`config.mk`:
```
export PLATFORM = asap7
export DESIGN_NAME = pe_tile_seq
export DESIGN_NICKNAME = d
export VERILOG_FILES = /design/src/rtl/pe_tile_seq.sv
export SDC_FILE = /design/constraint.sdc
export NUM_CORES = 1
export LEC_CHECK = 0
export ABC_AREA = 1
export ABC_CLOCK_PERIOD_IN_PS = 900
export CORE_AREA = 1 1 16.8 17
export CORNER = TC
export DETAILED_ROUTE_END_ITERATION = 10
export DIE_AREA = 0 0 17.8 18
export DONT_BUFFER_PORTS = 1
export PLACE_DENSITY_LB_ADDON = 0.2
export RECOVER_POWER = 100
export SYNTH_ARGS = -nofsm -noshare
export SYNTH_HDL_FRONTEND = slang
export SYNTH_SLANG_ARGS = --single-unit
```
`constraint.sdc`:
```
# times in ps, capacitances in fF
create_clock -name clk -period 900 [get_ports clk]
set_input_delay 45 -clock clk [delete_from_list [all_inputs] [get_ports clk]]
set_output_delay 45 -clock clk [all_outputs]
set_load 1 [all_outputs]
```
`src/rtl/pe_tile_seq.sv`:
```
// pe_tile_seq: sequences one INT4 counting PE through clear, operand feed,
// drain and a word-serial readout of its counters.
module pe_tile_seq #(
    parameter int unsigned WORD_SIZE    = 4,
    parameter int unsigned REG_SIZE     = 16,
    parameter int unsigned NUM_CNT      = 29,
    parameter int unsigned K_WIDTH      = 12,
    parameter int unsigned DRAIN_CYCLES = 2
) (
    input  logic                        clk,
    input  logic                        rst,
    input  logic                        start,
    input  logic [K_WIDTH-1:0]          k_len,
    output logic                        busy,
    output logic                        done,
    input  logic                        op_valid,
    output logic                        op_ready,
    input  logic [WORD_SIZE-1:0]        op_left,
    input  logic [WORD_SIZE-1:0]        op_top,
    output logic                        pe_rst,
    output logic [WORD_SIZE-1:0]        pe_left,
    output logic [WORD_SIZE-1:0]        pe_top,
    output logic                        pe_fsm_out_select,
    input  logic [NUM_CNT*REG_SIZE-1:0] pe_counter,
    output logic                        rd_valid,
    input  logic                        rd_ready,
    output logic [REG_SIZE-1:0]         rd_data,
    output logic [4:0]                  rd_index,
    output logic                        rd_last
);

    localparam int unsigned IDX_W = 5;
    localparam int unsigned DRN_W = (DRAIN_CYCLES > 1) ? $clog2(DRAIN_CYCLES) : 1;

    typedef enum logic [2:0] {
        S_IDLE  = 3'd0,
        S_CLEAR = 3'd1,
        S_FEED  = 3'd2,
        S_DRAIN = 3'd3,
        S_READ  = 3'd4,
        S_DONE  = 3'd5
    } state_t;

    state_t               state;
    state_t               state_nxt;
    logic [K_WIDTH-1:0]   k_reg;
    logic [K_WIDTH-1:0]   beat_cnt;
    logic [DRN_W-1:0]     drain_cnt;
    logic                 accept;
    logic [IDX_W-1:0]     idx_inc;
    logic [REG_SIZE-1:0]  cnt_word [NUM_CNT];

    logic                 pe_rst_d;
    logic                 busy_d;
    logic                 done_d;
    logic                 sel_d;
    logic                 rd_valid_d;
    logic [WORD_SIZE-1:0] pe_left_d;
    logic [WORD_SIZE-1:0] pe_top_d;

    // Split the flat PE counter bus into addressable words
    for (genvar g = 0; g < NUM_CNT; g++) begin : g_cnt
        assign cnt_word[g] = pe_counter[g*REG_SIZE +: REG_SIZE];
    end

    assign accept   = (state == S_FEED) && op_valid;
    assign op_ready = (state == S_FEED);
    assign idx_inc  = IDX_W'(rd_index + IDX_W'(1));

    // State register
    always_ff @(posedge clk) begin
        if (rst) begin
            state <= S_IDLE;
        end else begin
            state <= state_nxt;
        end
    end

    // Next-state logic
    always_comb begin
        state_nxt = state;
        unique case (state)
            S_IDLE:  if (start) state_nxt = S_CLEAR;
            S_CLEAR: state_nxt = (k_reg == '0) ? S_DRAIN : S_FEED;
            S_FEED:  if (accept && (K_WIDTH'(beat_cnt + K_WIDTH'(1)) == k_reg)) state_nxt = S_DRAIN;
            S_DRAIN: if (drain_cnt == DRN_W'(DRAIN_CYCLES - 1)) state_nxt = S_READ;
            S_READ:  if (rd_ready && rd_last) state_nxt = S_DONE;
            S_DONE:  state_nxt = S_IDLE;
            default: state_nxt = S_IDLE;
        endcase
    end

    // Output decode: values the output registers take on the coming edge
    always_comb begin
        pe_rst_d   = 1'b0;
        busy_d     = 1'b0;
        done_d     = 1'b0;
        sel_d      = 1'b0;
        rd_valid_d = 1'b0;
        pe_left_d  = '0;
        pe_top_d   = '0;
        pe_rst_d   = (state_nxt == S_CLEAR);
        busy_d     = (state_nxt != S_IDLE);
        done_d     = (state_nxt == S_DONE);
        sel_d      = (state_nxt == S_FEED) || (state_nxt == S_DRAIN);
        rd_valid_d = (state_nxt == S_READ);
        if (accept) begin
            pe_left_d = op_left;
            pe_top_d  = op_top;
        end
    end

    // Output registers, job counters and readout datapath
    always_ff @(posedge clk) begin
        if (rst) begin
            pe_rst            <= 1'b1;
            busy              <= 1'b0;
            done              <= 1'b0;
            pe_fsm_out_select <= 1'b0;
            rd_valid          <= 1'b0;
            pe_left           <= '0;
            pe_top            <= '0;
            k_reg             <= '0;
            beat_cnt          <= '0;
            drain_cnt         <= '0;
            rd_index          <= '0;
            rd_data           <= '0;
            rd_last           <= 1'b0;
        end else begin
            pe_rst            <= pe_rst_d;
            busy              <= busy_d;
            done              <= done_d;
            pe_fsm_out_select <= sel_d;
            rd_valid          <= rd_valid_d;
            pe_left           <= pe_left_d;
            pe_top            <= pe_top_d;

            if ((state == S_IDLE) && start) begin
                k_reg <= k_len;
            end

            if (state == S_CLEAR) begin
                beat_cnt <= '0;
            end else if (accept) begin
                beat_cnt <= K_WIDTH'(beat_cnt + K_WIDTH'(1));
            end

            if (state == S_DRAIN) begin
                drain_cnt <= DRN_W'(drain_cnt + DRN_W'(1));
            end else begin
                drain_cnt <= '0;
            end

            if ((state != S_READ) && (state_nxt == S_READ)) begin
                rd_index <= '0;
                rd_data  <= cnt_word[0];
                rd_last  <= (NUM_CNT == 1);
            end else if ((state == S_READ) && rd_ready) begin
                if (rd_last) begin
                    rd_index <= '0;
                    rd_last  <= 1'b0;
                end else begin
                    rd_index <= idx_inc;
                    rd_data  <= cnt_word[idx_inc];
                    rd_last  <= (idx_inc == IDX_W'(NUM_CNT - 1));
                end
            end
        end
    end

endmodule
```
* Word level (Yosys, flattened, before mapping)
Cells that the tools add are included.
** Operators by class
- Eq/ne operators :: 13
- Magnitude comparators :: 1
- Bitwise operators :: 3
- $add $sub $neg :: 3
- Muxes and demuxes :: 14
- Reduce and logical (&&, ||, !) cells :: 16
** Operators by type and width (number)
- $bmux 16 s5 :: 1
- $mux 16 :: 5
- $pmux 3 s5 :: 1
- $add 12x1->12 const B :: 1
- $eq 12x12->1 :: 1
- $eq 3x2->1 const B :: 4
- $logic_not 12->1 :: 1
- $mux 3 :: 4
- $eq 3x3->1 const B :: 3
- $reduce_or 2->1 :: 4
- $eq 3x1->1 const B :: 2
- $ge 6x6->1 const B :: 1
- $logic_and 1x1->1 :: 6
- $not 5->6 :: 1
- $add 5x1->5 const B :: 1
- $eq 5x5->1 const B :: 1
- $mux 5 :: 1
- $logic_not 3->1 :: 1
- $ne 3x3->1 const B :: 1
- $reduce_bool 3->1 :: 1
- $mux 1 :: 2
- $ne 2x1->1 const B :: 1
- $not 1->1 :: 2
- $reduce_and 2->1 :: 1
- other kinds (3) :: 3
** Word-level totals
- Bits of input ports :: 489
- Logic and storage cells :: 64
- Output and inout port bits :: 36
- Register bits :: 63

* Logic depth before layout (Yosys ltp)
Gate-level depths: netlist of run 1.
- Word-level depth :: 9
- Depth in mapped cells :: 13
- Depth with buffers taken out :: 11

* Worst setup path before layout of run 1
No wires, ideal clock.
- Path type :: flip-flop to flip-flop
- From :: reg rd_index[1]
- To :: reg rd_data[1]
- Data arrival time :: 311.1 ps
- Required time :: 878.4 ps
- Clock period less this slack :: 332.6 ps
- Stages on the path, launching flop included :: 13
- Buffers on the path :: 2
- Library setup time :: 21.6 ps
- Path slack :: 567.4 ps
- Path through :: DFFHQNx1 > BUFx3 > NOR2x2 > NAND2x2 > INVx3 > NAND2x2 > XOR2x2 > INVx3 > BUFx3 > NOR3x1 > OAI21x1 > NAND2x1 > AOI21x1
** On the way
- Longest elaborated chain between the ends :: 8
** RTL lines
- start: declaration :: line 28 : output logic [4:0] rd_index,
- start signal: assignment :: line 163 : rd_index <= idx_inc;
- $add 5x1->5 :: line 68 : assign idx_inc = IDX_W'(rd_index + IDX_W'(1));
- $not 5->6 (implied by the code) :: line 164 : rd_data <= cnt_word[idx_inc];
- $bmux 16 s5 :: line 164
- $mux 16 (implied by the code) (2 in a row) :: line 164
- $mux 16 :: line 159 : if (rd_last) begin
- $mux 16 :: line 158 : end else if ((state == S_READ) && rd_ready) begin
- $mux 16 :: line 154 : if ((state != S_READ) && (state_nxt == S_READ)) begin
- end signal: assignment :: line 156 : rd_data <= cnt_word[0];
- end signal: assignment :: line 164
- end: declaration :: line 27 : output logic [REG_SIZE-1:0] rd_data,
No other way between the ends. The select of a mux whose other input is x is not followed.
A chain may end at the register's enable or synchronous reset.

* Final worst setup path of run 1
- From :: reg rd_index[2]
- To :: reg rd_data[7]
The elaborated chain is that of the path after synthesis.

==> results of run 1 <==
[report_power, final]
group          internal, mW  total, mW  switching [mW]
Clock                0.0391     0.0721          0.0330
Combinational        0.0256     0.0497          0.0240
Sequential           0.0867     0.0910         0.00425
[per-layer routing]
| metal | vias up | track usage, % |
|---|---|---|
| M7 | - | 0 |
| M6 | 6 | 0.192 |
| M5 | 10 | 7.10 |
| M4 | 366 | 12.5 |
| M3 | 1155 | 30.8 |
| M2 | 5639 | 32.8 |
| M1 | 4010 | - |
[logic make-up after synthesis]
family | Yosys count
AOI/OAI and AO/OA | 537
and+or+nand+nor | 374
buffers and inverters | 177
DFF | 62
xor gates and xnor gates | 13
[layout make-up]
type,count,area share [%]
repair buffers,60,3.67
multi-input cells,924,75.3
flip-flops and latches,62,14.1
well taps,116,2.63
inverters,78,2.72
clock inverters,3,0.193
clock buffers,13,1.40
[synthesized netlist by cell type (10+ instances only)]
library cell | instances | share of area (%)
XOR2x2 | 13 | 1.7
OA211x2 | 10 | 0.93
AND3x1 | 28 | 1.9
INVx1 | 73 | 2.5
BUFx2 | 89 | 5.1
AO22x1 | 44 | 4.6
OA21x2 | 76 | 6.2
OAI22x1 | 15 | 1.7
OR3x1 | 12 | 0.83
AOI22x1 | 56 | 6.5
AOI21x1 | 117 | 11
NAND2x1 | 203 | 14
OAI21x1 | 69 | 6.4
AO21x1 | 139 | 9.7
DFFHQNx1 | 62 | 14
AND2x2 | 70 | 4.9
NOR2x1 | 35 | 2.4
[worst register-to-register path: stages, from the launching register on]
cell and delay [ps]:
DFFHQNx1 109, INVx1 151, NAND2x1 131, NAND2x1 38, NAND2x2 65, INVx2 116, AOI21x1 47, OAI21x1 20
AOI21x1 17, OAI21x1 16, AOI21x1 13
[through the flow]
step / instance area [µm²] / utilization [%] / total power [mW] / worst slack [ps] / hold WS [ps]
CTS: 128 / 52.0 / 0.212 / 241 / 0.874
floorplan: 126 / - / 0.136 / 567 / 48.3
finish: 128 / 52.0 / 0.213 / 163 / 3.00
detailed placement: 123 / 49.9 / 0.140 / 241 / 45.3
global placement: 123 / 49.9 / 0.140 / 259 / 45.2
global route: 128 / 52.0 / 0.218 / 143 / 0.108
[what timing repair did]
action / CTS / global route
hold endpoints to repair: 40 / 6
hold buffers: 42 / 6
setup endpoints to repair: 0 / 0
[worst paths after layout]
check,from,to,slack [ps],cells after the start
setup / recovery,rd_index[2],rd_data[7],163,10
hold / removal,pe_counter[10],rd_data[10],3,3
setup reg to reg,rd_index[2],rd_data[7],163,10
hold reg to reg,drain_cnt,drain_cnt,60,1
==> summary.txt, run 1 <==
Synth
  • Mapped Avg Cell Area: 0.108 µm²
  • Yosys warns: 1
  • Compound-Gate Fraction of Synth Area: between 40 and 50%
  • Ys flop type: DFFHQNx1
  • Synth Instances: about 1,200
  • Largest family of logic cells by synthesized area: compound AO/OA/AOI/OAI gates
  • Synthesized Nets: about 1,700
  • Mapped cell area: 126 µm²
  • Xor/xnor share of the synthesized area: under 10%
  • Post-synthesis cell type count: 33
  • Area share of fa/ha/maj cells after synthesis: 0%
  • Flops & latches, synth: 62
  • Synth async-reset ratio: 0%
  • Simple-gate area share of the yosys netlist: 27.2%
  • Sequential share of the synthesized area: about 14%

Routing
  • WL/cell: between 3 and 4 µm
  • ANT nets after route: 0
  • M4 WL: about 830 µm
  • WL M3: between 2000 and 2500 µm
  • Vias: roughly 11,000
  • DR iter-0 viols: ~190
  • Wirelength, routed: 4670 µm
  • Vias per cell: 8.91
  • DR pass1 iterations: 6
  • DR top layer: M7
  • Residual DRC count: 0
  • M2 WL: roughly 1400 µm

Die
  • Die H: around 18 µm
  • Die W: ~18 µm
  • Starting Density: about half
  • DIE AREA: 320 µm²
  • Row count: 58
  • Number of I/O pins: 525
  • Core area: ~250 µm²

Final layout
  • FF/Latch Area: between 15 and 20 µm²
  • Number of flip-flops under the largest register name: 16
  • Most common cell after layout, fill and taps aside: NAND2x1
  • Cell Count, Final, Fillers Out: ~1,300
  • ANT cells: 0
  • Syn-to-layout area delta: 1.97%
  • Most frequent cells in the layout: NAND2x1 (206), AO21x1 (139), AOI21x1 (117)
  • Area occupied by multi-input gates: slightly below 100 µm²
  • NumNets Final: roughly 1,600
  • Share of post-route cells with drive strength above 1: 22.3%
  • Fill cells: around 1,400

Clock tree
  • PostCTS Resize Cnt: 0
  • Worst skew pair latency: around 65 ps
  • Clock Tree Buf Depth: 2
  • Post-CTS setup buffer count: 0
  • Clock-pin slew on the worst setup and hold paths: approximately 22 ps
  • H-tree Lvls: 3
  • Root buffer cell: BUFx4
  • Cts bufs inserted: 9
  • Clock Sinks: 62
  • TritonCTS clock tree: built

Critical path
  • Worst-path maximum fanout: 33
  • Slowest CP cell: INVx1
  • Crit path kind: reg -> reg
  • Setup crit end kind: flip-flop
  • Critical Path RT: between 900 and 1000 ps
  • Crit-path max cell delay: around 150 ps
  • CP arrival: 786 ps
  • Buf/Inv on CP: 2
  • Worst path top cell family by delay: buffers and inverters
  • Crit path launch type: flip-flop
  • Most used cell, CP: AOI21x1
  • Critical-path cell list: INVx1 > NAND2x1 > NAND2x1 > NAND2x2 > INVx2 > AOI21x1 > OAI21x1 > AOI21x1 > OAI21x1 > AOI21x1

Placed design
  • Placed insts: 1,192
  • Gpl congestion: ~0.62
  • Hpwl dp: between 3000 and 4000 µm
  • I/O Buffers: 0

Timing
  • Minimum clock period: between 700 and 800 ps
  • Setup_tns: 0 ps
  • # setup viols final: 0
  • Fin crit share: between 80% and 90%
  • Endpoints failing hold: 0
  • RSZ-0062 raised after global routing: false
  • Slew headroom: -33.4%
  • Slew Viols, Final: 56
  • FMAX: roughly 1400 MHz
  • Worst clock skew: between 4 and 5 ps
  • Least-Margin Pin Slew: 427 ps

Pwr
  • VDD IR max: between 0.001 and 0.0015 V
  • Leak Pwr: 119 nW
  • Pwr Density: 1660 nW/µm²

Outcome
  • Outcome: complete, but fails checks
  • Violated checks: slew limit

Min path
  • Hold Path Class: in -> reg

Run
  • Max-cap violations: 0

GRT
  • GR Util All Layers: between 10% and 20%
  • Congestion Overflow GR: 0
  • Largest net degree at the start of global routing: around 70
  • First-pass GRT wire length: ~6500 µm
  • Number of global-route vias before repair: about 10,000
Note: power is estimated with default switching activity, not from simulation.
==> inputs of run 2 (changes only) <==
- ABC_AREA: 1 -> 0
- ABC_CLOCK_PERIOD_IN_PS: 900 -> 670
- CORE_AREA: 1 1 16.8 17 -> 1 1 17.2 17.4
- DIE_AREA: 0 0 17.8 18 -> 0 0 18.2 18.4
- clock period: 900 -> 670 ps (I/O delays scaled with it)
==> summary.txt, run 2 <==
Timing
  • Worst hold margin: 2.20 ps (was 3.00 ps)
  • # setup viols final: 0 (unchanged)
  • Slew headroom: -17.2% (was -33.4%)
  • Post-layout worst setup margin: 117 ps (was 163 ps)
  • Worst clock skew: 4.17 ps (was 4.55 ps)
  • FMAX: 1810 MHz (was 1360 MHz)
  • Slew Viols, Final: 141 (was 56)
  • Setup_tns: 0 ps (unchanged)
  • Fin crit share: 82.6% (was 81.8%)
  • Minimum clock period: 553 ps (was 737 ps)
  • Least-Margin Pin Slew: 375 ps (was 427 ps)
  • Endpoints failing hold: 0 (unchanged)
  • RSZ-0062 raised after global routing: false (unchanged)

Critical path
  • Reg-to-Reg Start: rd_index[0] (was rd_index[2])
  • Worst-path maximum fanout: 59 (was 33)
  • CP arrival: 603 ps (was 786 ps)
  • Crit path launch type: flip-flop (unchanged)
  • Crit path kind: reg -> reg (unchanged)
  • Worst Setup SP: rd_index[0] (was rd_index[2])
  • Critical Path RT: 719 ps (was 949 ps)
  • Setup crit end kind: flip-flop (unchanged)

Routing
  • Vias: 11,400 (was 11,200)
  • Residual DRC count: 0 (unchanged)
  • M2 WL: 1430 µm (was 1400 µm)
  • WL M3: 1890 µm (was 2040 µm)
  • DR iter-0 viols: 348 (was 194)
  • WL/cell: 3.81 µm (was 3.72 µm)
  • Vias per cell: 9.38 (was 8.91)
  • ANT nets after route: 0 (unchanged)
  • DR pass1 iterations: 4 (was 6)
  • M4 WL: 816 µm (was 833 µm)
  • Wirelength, routed: 4630 µm (was 4670 µm)

Synth
  • Mapped cell area: 119 µm² (was 126 µm²)
  • Yosys top cell by area: DFFHQNx1 (unchanged)
  • Top cells by area, synth: DFFHQNx1 (15%), OA211x2 (12%), AO21x1 (11%) (was DFFHQNx1 (14%), NAND2x1 (14%), AOI21x1 (11%))
  • Sequential share of the synthesized area: 15.2% (was 14.3%)
  • Compound-Gate Fraction of Synth Area: 41.6% (was 48.1%)
  • Largest family of logic cells by synthesized area: compound AO/OA/AOI/OAI gates (unchanged)
  • Flops & latches, synth: 62 (unchanged)
  • Mapped Avg Cell Area: 0.106 µm² (was 0.108 µm²)
  • Post-synthesis cell type count: 37 (was 33)
  • Ys flop type: DFFHQNx1 (unchanged)
  • Area share of fa/ha/maj cells after synthesis: 0% (unchanged)
  • Post-synth top cells: AO21x1 (155), AND2x2 (128), OA211x2 (118), BUFx2 (104), INVx1 (100) (was NAND2x1 (203), AO21x1 (139), AOI21x1 (117), BUFx2 (89), OA21x2 (76))
  • Xor/xnor share of the synthesized area: 4.18% (was 1.65%)
  • Synthesized Nets: 1,614 (was 1,652)
  • Yosys warns: 1 (unchanged)
  • Top cell type's share of synthesized area: 15.2% (was 14.3%)
  • Most numerous cell in the Yosys netlist: AO21x1 (was NAND2x1)
  • Simple-gate area share of the yosys netlist: 28.2% (was 27.2%)
  • Synth async-reset ratio: 0% (unchanged)
  • Synth Instances: 1,125 (was 1,163)

Clock tree
  • Clock Sinks: 62 (unchanged)
  • Clock Tree Buf Depth: 2 (unchanged)
  • Root buffer cell: BUFx4 (unchanged)
  • TritonCTS clock tree: built (unchanged)
  • Post-CTS setup buffer count: 0 (unchanged)
  • Cts bufs inserted: 9 (unchanged)
  • H-tree Lvls: 3 (unchanged)
  • PostCTS Resize Cnt: 0 (unchanged)
  • Worst skew pair latency: 63 ps (was 65 ps)
  • Clock-pin slew on the worst setup and hold paths: 22 ps (about the same)

Outcome
  • Outcome: complete, but fails checks (unchanged)
  • Violated checks: slew limit (unchanged)

Pwr
  • VDD IR max: 0.00193 V (was 0.00139 V)
  • Pwr Density: 2240 nW/µm² (was 1660 nW/µm²)
  • Pwr Total: 0.271 mW (was 0.213 mW)
  • Leak Pwr: 108 nW (was 119 nW)

Run
  • Max-cap violations: 0 (unchanged)

Min path
  • Hold_sp: rst (was pe_counter[10])
  • Hold Path Class: in -> reg (unchanged)

GRT
  • GR Util All Layers: 15.7% (was 16.8%)
  • Congestion Overflow GR: 0 (unchanged)
  • Number of global-route vias before repair: 10,300 (about the same)
  • First-pass GRT wire length: 6350 µm (was 6510 µm)
  • Largest net degree at the start of global routing: 122 (was 71)

Final layout
  • Most frequent cells in the layout: AO21x1 (155), AND2x2 (128), OA211x2 (118) (was NAND2x1 (206), AO21x1 (139), AOI21x1 (117))
  • Syn-to-layout area delta: 1.50% (was 1.97%)
  • Number of flip-flops under the largest register name: 16 (unchanged)
  • Most common cell after layout, fill and taps aside: AO21x1 (was NAND2x1)
  • Fill cells: 1,482 (was 1,355)
  • NumNets Final: 1,579 (was 1,624)
  • Share of post-route cells with drive strength above 1: 39.6% (was 22.3%)
  • ANT cells: 0 (unchanged)

Placed design
  • I/O Buffers: 0 (unchanged)
  • Hpwl dp: 3610 µm (was 3840 µm)
  • Gpl congestion: 0.645 (was 0.623)
  • Pre-CTS setup slack: 208 ps (was 241 ps)

Die
  • Die W: 18.2 µm (was 17.8 µm)
  • Starting Density: 45.6% (was 51.0%)
  • DIE AREA: 335 µm² (was 320 µm²)
  • Core area: 262 µm² (was 247 µm²)
  • Row count: 60 (was 58)
  • Number of I/O pins: 525 (unchanged)
  • Die H: 18.4 µm (was 18 µm)
==> run 2: stage by stage <==
step                      cells  util (%)  instance area, µm²
final                      1214      46.3                 121
after global routing       1214      46.3                 121
after CTS                  1211      46.2                 121
after detailed placement   1141      44.1                 115
after global placement     1141      44.1                 115
after floorplan            1125         -                 119
==> run 2: cell type report <==
cell class | count | area (µm²) | share of cell area [%]
Clock inverter | 2 | 0.146 | 0.120
Inverter | 100 | 4.40 | 3.64
Sequential cell | 62 | 18.1 | 15.0
Tap cell | 120 | 3.50 | 2.89
Clock buffer | 13 | 1.56 | 1.29
Multi-Input combinational cell | 850 | 88.3 | 72.9
Timing Repair Buffer | 67 | 5.06 | 4.18
==> run 2: cell families (layout without fill, tap and decap cells) <==
logic type             after synthesis  after routing
buffers and inverters              213            182
AO/OA/AOI/OAI                      443            443
AND/OR/NAND/NOR                    376            376
flip-flops                          62             62
XOR/XNOR                            31             31
==> run 2: timing repair <==
item | CTS | global route
endpoints found under the hold margin | 33 | 3
endpoints found under the setup margin | 0 | 0
hold buffers | 55 | 3
==> run 2: worst max-delay path: stages (launching register included) <==
cell	delay, ps
DFFHQNx1	177
INVx2	24
BUFx3	58
NAND2x1	103
NOR2x1	24
OA33x2	44
AOI211x1	21
AO221x1	28
OA21x2	21
==> run 2: path summary, 6_finish.rpt <==
path                               endpoint  slack [ps]  depth (start not counted)
worst max-delay path            rd_data[15]         117                          8
worst min-delay path              drain_cnt           2                          2
worst max register to register  rd_data[15]         117                          8
worst min register to register  rd_data[10]          73                          2
==> run 2: power breakdown <==
| part | internal (mW) | switching [mW] |
|---|---|---|
| clock network | 0.0431 | 0.0428 |
| registers | 0.114 | 0.00374 |
| logic | 0.0427 | 0.0249 |
| total | 0.199 | 0.0714 |
==> run 2: per-layer routing <==
| layer | global-route usage, % | vias up | share of wire [%] |
|---|---|---|---|
| M4 | 10.4 | 360 | 18 |
| M1 | - | 3991 | - |
| M2 | 32.2 | 5816 | 31 |
| M3 | 26.9 | 1220 | 41 |
| M5 | 9.23 | 0 | 11 |
| M6 | 0 | 0 | 0 |
| M7 | 0 | - | 0 |
==> inputs of run 3 (changes only) <==
- ABC_AREA: 0 -> 1
- ABC_CLOCK_PERIOD_IN_PS: 670 -> 530
- CORE_AREA: 1 1 17.2 17.4 -> 1 1 16.8 17
- DIE_AREA: 0 0 18.2 18.4 -> 0 0 17.8 18
- clock period: 670 -> 530 ps (I/O delays scaled with it)
==> summary.txt, run 3 (synthesis results as in run 1) <==
Placed design
  • Placed Area: 124 µm² (was 115 µm²)
  • Hpwl dp: 3990 µm (was 3610 µm)
  • I/O Buffers: 0 (unchanged)
  • Gpl congestion: 0.622 (was 0.645)
  • Placed insts: 1,199 (was 1,141)

Final layout
  • Cell Count, Final, Fillers Out: 1,310 (was 1,214)
  • Share of post-route cells with drive strength above 1: 26.3% (was 39.6%)
  • Fin util: 54.1% (was 46.3%)
  • Most common cell after layout, fill and taps aside: NAND2x1 (was AO21x1)
  • Number of flip-flops under the largest register name: 16 (unchanged)
  • Finished Cell Area: 134 µm² (was 121 µm²)
  • Syn-to-layout area delta: 5.96% (was 1.50%)
  • Most frequent cells in the layout: NAND2x1 (204), AO21x1 (139), AOI21x1 (117) (was AO21x1 (155), AND2x2 (128), OA211x2 (118))
  • ANT cells: 0 (unchanged)
  • NumNets Final: 1,678 (was 1,579)

Die
  • Row count: 58 (was 60)
  • DIE AREA: 320 µm² (was 335 µm²)
  • Die W: 17.8 µm (was 18.2 µm)
  • Die H: 18 µm (was 18.4 µm)
  • Core area: 247 µm² (was 262 µm²)
  • Starting Density: 51.0% (was 45.6%)
  • Number of I/O pins: 525 (unchanged)

Timing
  • Least-Margin Pin Slew: 225 ps (was 375 ps)
  • Minimum clock period: 493 ps (was 553 ps)
  • FMAX: 2030 MHz (was 1810 MHz)
  • Worst clock skew: 4.69 ps (was 4.17 ps)
  • RSZ-0062 raised after global routing: false (unchanged)
  • # setup viols final: 0 (unchanged)
  • Fin crit share: 93.0% (was 82.6%)
  • Setup_tns: 0 ps (unchanged)
  • Slew headroom: 29.6% (was -17.2%)
  • Endpoints failing hold: 0 (unchanged)
  • Slew Viols, Final: 0 (was 141)

Pwr
  • VDD IR max: 0.00396 V (was 0.00193 V)
  • Pwr Total: 0.399 mW (was 0.271 mW)
  • Pwr Density: 2990 nW/µm² (was 2240 nW/µm²)
  • Leak Pwr: 127 nW (was 108 nW)

GRT
  • GR Util All Layers: 17.6% (was 15.7%)
  • First-pass GRT wire length: 6820 µm (was 6350 µm)
  • Number of global-route vias before repair: 10,700 (was 10,300)
  • Largest net degree at the start of global routing: 83 (was 122)
  • Congestion Overflow GR: 0 (unchanged)

Outcome
  • Outcome: finished, final reports clean (was complete, but fails checks)

Critical path
  • Crit-path max cell delay: 93 ps (was 177 ps)
  • CP arrival: 554 ps (was 603 ps)
  • Buf/Inv on CP: 4 (was 2)
  • Crit path kind: reg -> reg (unchanged)
  • Critical-path cell list: BUFx2 > INVx3 > BUFx10 > AO22x1 > AOI22x1 > AOI21x1 > NOR2x1 > OAI21x1 > NAND3x1 > AOI21x1 > BUFx2 (was INVx2 > BUFx3 > NAND2x1 > NOR2x1 > OA33x2 > AOI211x1 > AO221x1 > OA21x2)
  • Worst-path maximum fanout: 60 (was 59)
  • FF-to-FF path depth: 11 (was 8)
  • Reg-to-Reg Start: rd_index[1] (was rd_index[0])
  • R2R Setup Slk: 37 ps (was 117 ps)
  • Worst path top cell family by delay: buffers and inverters (was flip-flops)
  • Worst r2r dst: rd_data[2] (was rd_data[15])
  • Crit path launch type: flip-flop (unchanged)
  • Setup crit end kind: flip-flop (unchanged)
  • Critical Path RT: 591 ps (was 719 ps)
  • Slowest CP cell: BUFx2 (was DFFHQNx1)

Clock tree
  • TritonCTS clock tree: built (unchanged)
  • Clock Tree Buf Depth: 2 (unchanged)
  • Clock-pin slew on the worst setup and hold paths: 24 ps (was 22 ps)
  • PostCTS Resize Cnt: 0 (unchanged)
  • Root buffer cell: BUFx4 (unchanged)
  • Clock Sinks: 62 (unchanged)
  • Cts bufs inserted: 9 (unchanged)
  • Worst skew pair latency: 65 ps (was 63 ps)
  • H-tree Lvls: 3 (unchanged)

Min path
  • Hold Path Class: in -> reg (unchanged)
  • Hold Path End: rd_data[15] (was drain_cnt)
  • Hold_sp: pe_counter[15] (was rst)
  • Hold path depth: 4 (was 2)

Routing
  • Vias: 11,600 (was 11,400)
  • Wirelength, routed: 4890 µm (was 4630 µm)
  • DR iter-0 viols: 229 (was 348)
  • Residual DRC count: 0 (unchanged)
  • Vias per cell: 8.89 (was 9.38)
  • ANT nets after route: 0 (unchanged)
  • WL/cell: 3.73 µm (was 3.81 µm)
  • DR pass1 iterations: 4 (unchanged)

Run
  • Max-cap violations: 0 (unchanged)
==> run 3: report_power, final <==
group | switching (mW) | leakage [nW] | internal (mW)
combinational | 0.0431 | 110 | 0.0478
sequential | 0.00739 | 13.8 | 0.147
clock | 0.0597 | 3.72 | 0.0932
==> run 3: area by class of cell <==
class / count / area (µm²)
Multi-Input combinational cell: 924 / 96.9
Fill cell: 1395 / 113
Timing Repair Buffer: 114 / 8.94
Clock buffer: 13 / 2.35
Inverter: 78 / 3.59
Tap cell: 116 / 3.38
Sequential cell: 62 / 18.1
Clock inverter: 3 / 0.292
==> run 3: routing by layer <==
layer / track usage, % / part of all wire [%] / vias to the layer above / wire length, µm
M7: 0 / 0 / - / 0
M3: 34.1 / 45 / 1163 / 2210
M4: 11.4 / 17 / 356 / 836
M1: - / - / 4117 / -
M2: 33.8 / 29 / 5985 / 1430
M5: 6.94 / 8.0 / 16 / 390
M6: 0.731 / 0.43 / 6 / 21
==> run 3: per-stage QoR <==
stage / setup slack (ps) / hold slack (ps)
floorplan: 197 / 29.8
global placement: 93.4 / 27.2
detailed placement: 87.1 / 26.5
CTS: 65.2 / 0.116
global route: 22.2 / 0.154
finish: 37.3 / 2.51
==> run 3: worst max-delay path by stage <==
stage,to,depth (start not counted),start
2_1_floorplan,rd_data[1],12,rd_index[1]
3_3_place_gp,rd_data[0],11,rd_index[0]
3_5_place_dp,rd_data[7],10,rd_index[0]
4_1_cts,rd_data[2],13,rd_index[0]
5_1_grt,rd_data[2],11,rd_index[1]
6_report,rd_data[2],11,rd_index[1]
==> run 3: what timing repair did <==
| action | 4_1_cts | 5_1_grt |
|---|---|---|
| endpoints found under the hold margin | 41 | 7 |
| hold buffers | 88 | 7 |
| setup buffers | 0 | 0 |
==> run 3: worst register-to-register path, delay by kind of cell, from the launching register on <==
family	cells	stage delay, ps
compound gates	5	145
buf+inv	4	239
simple gates	2	40
flops	1	65
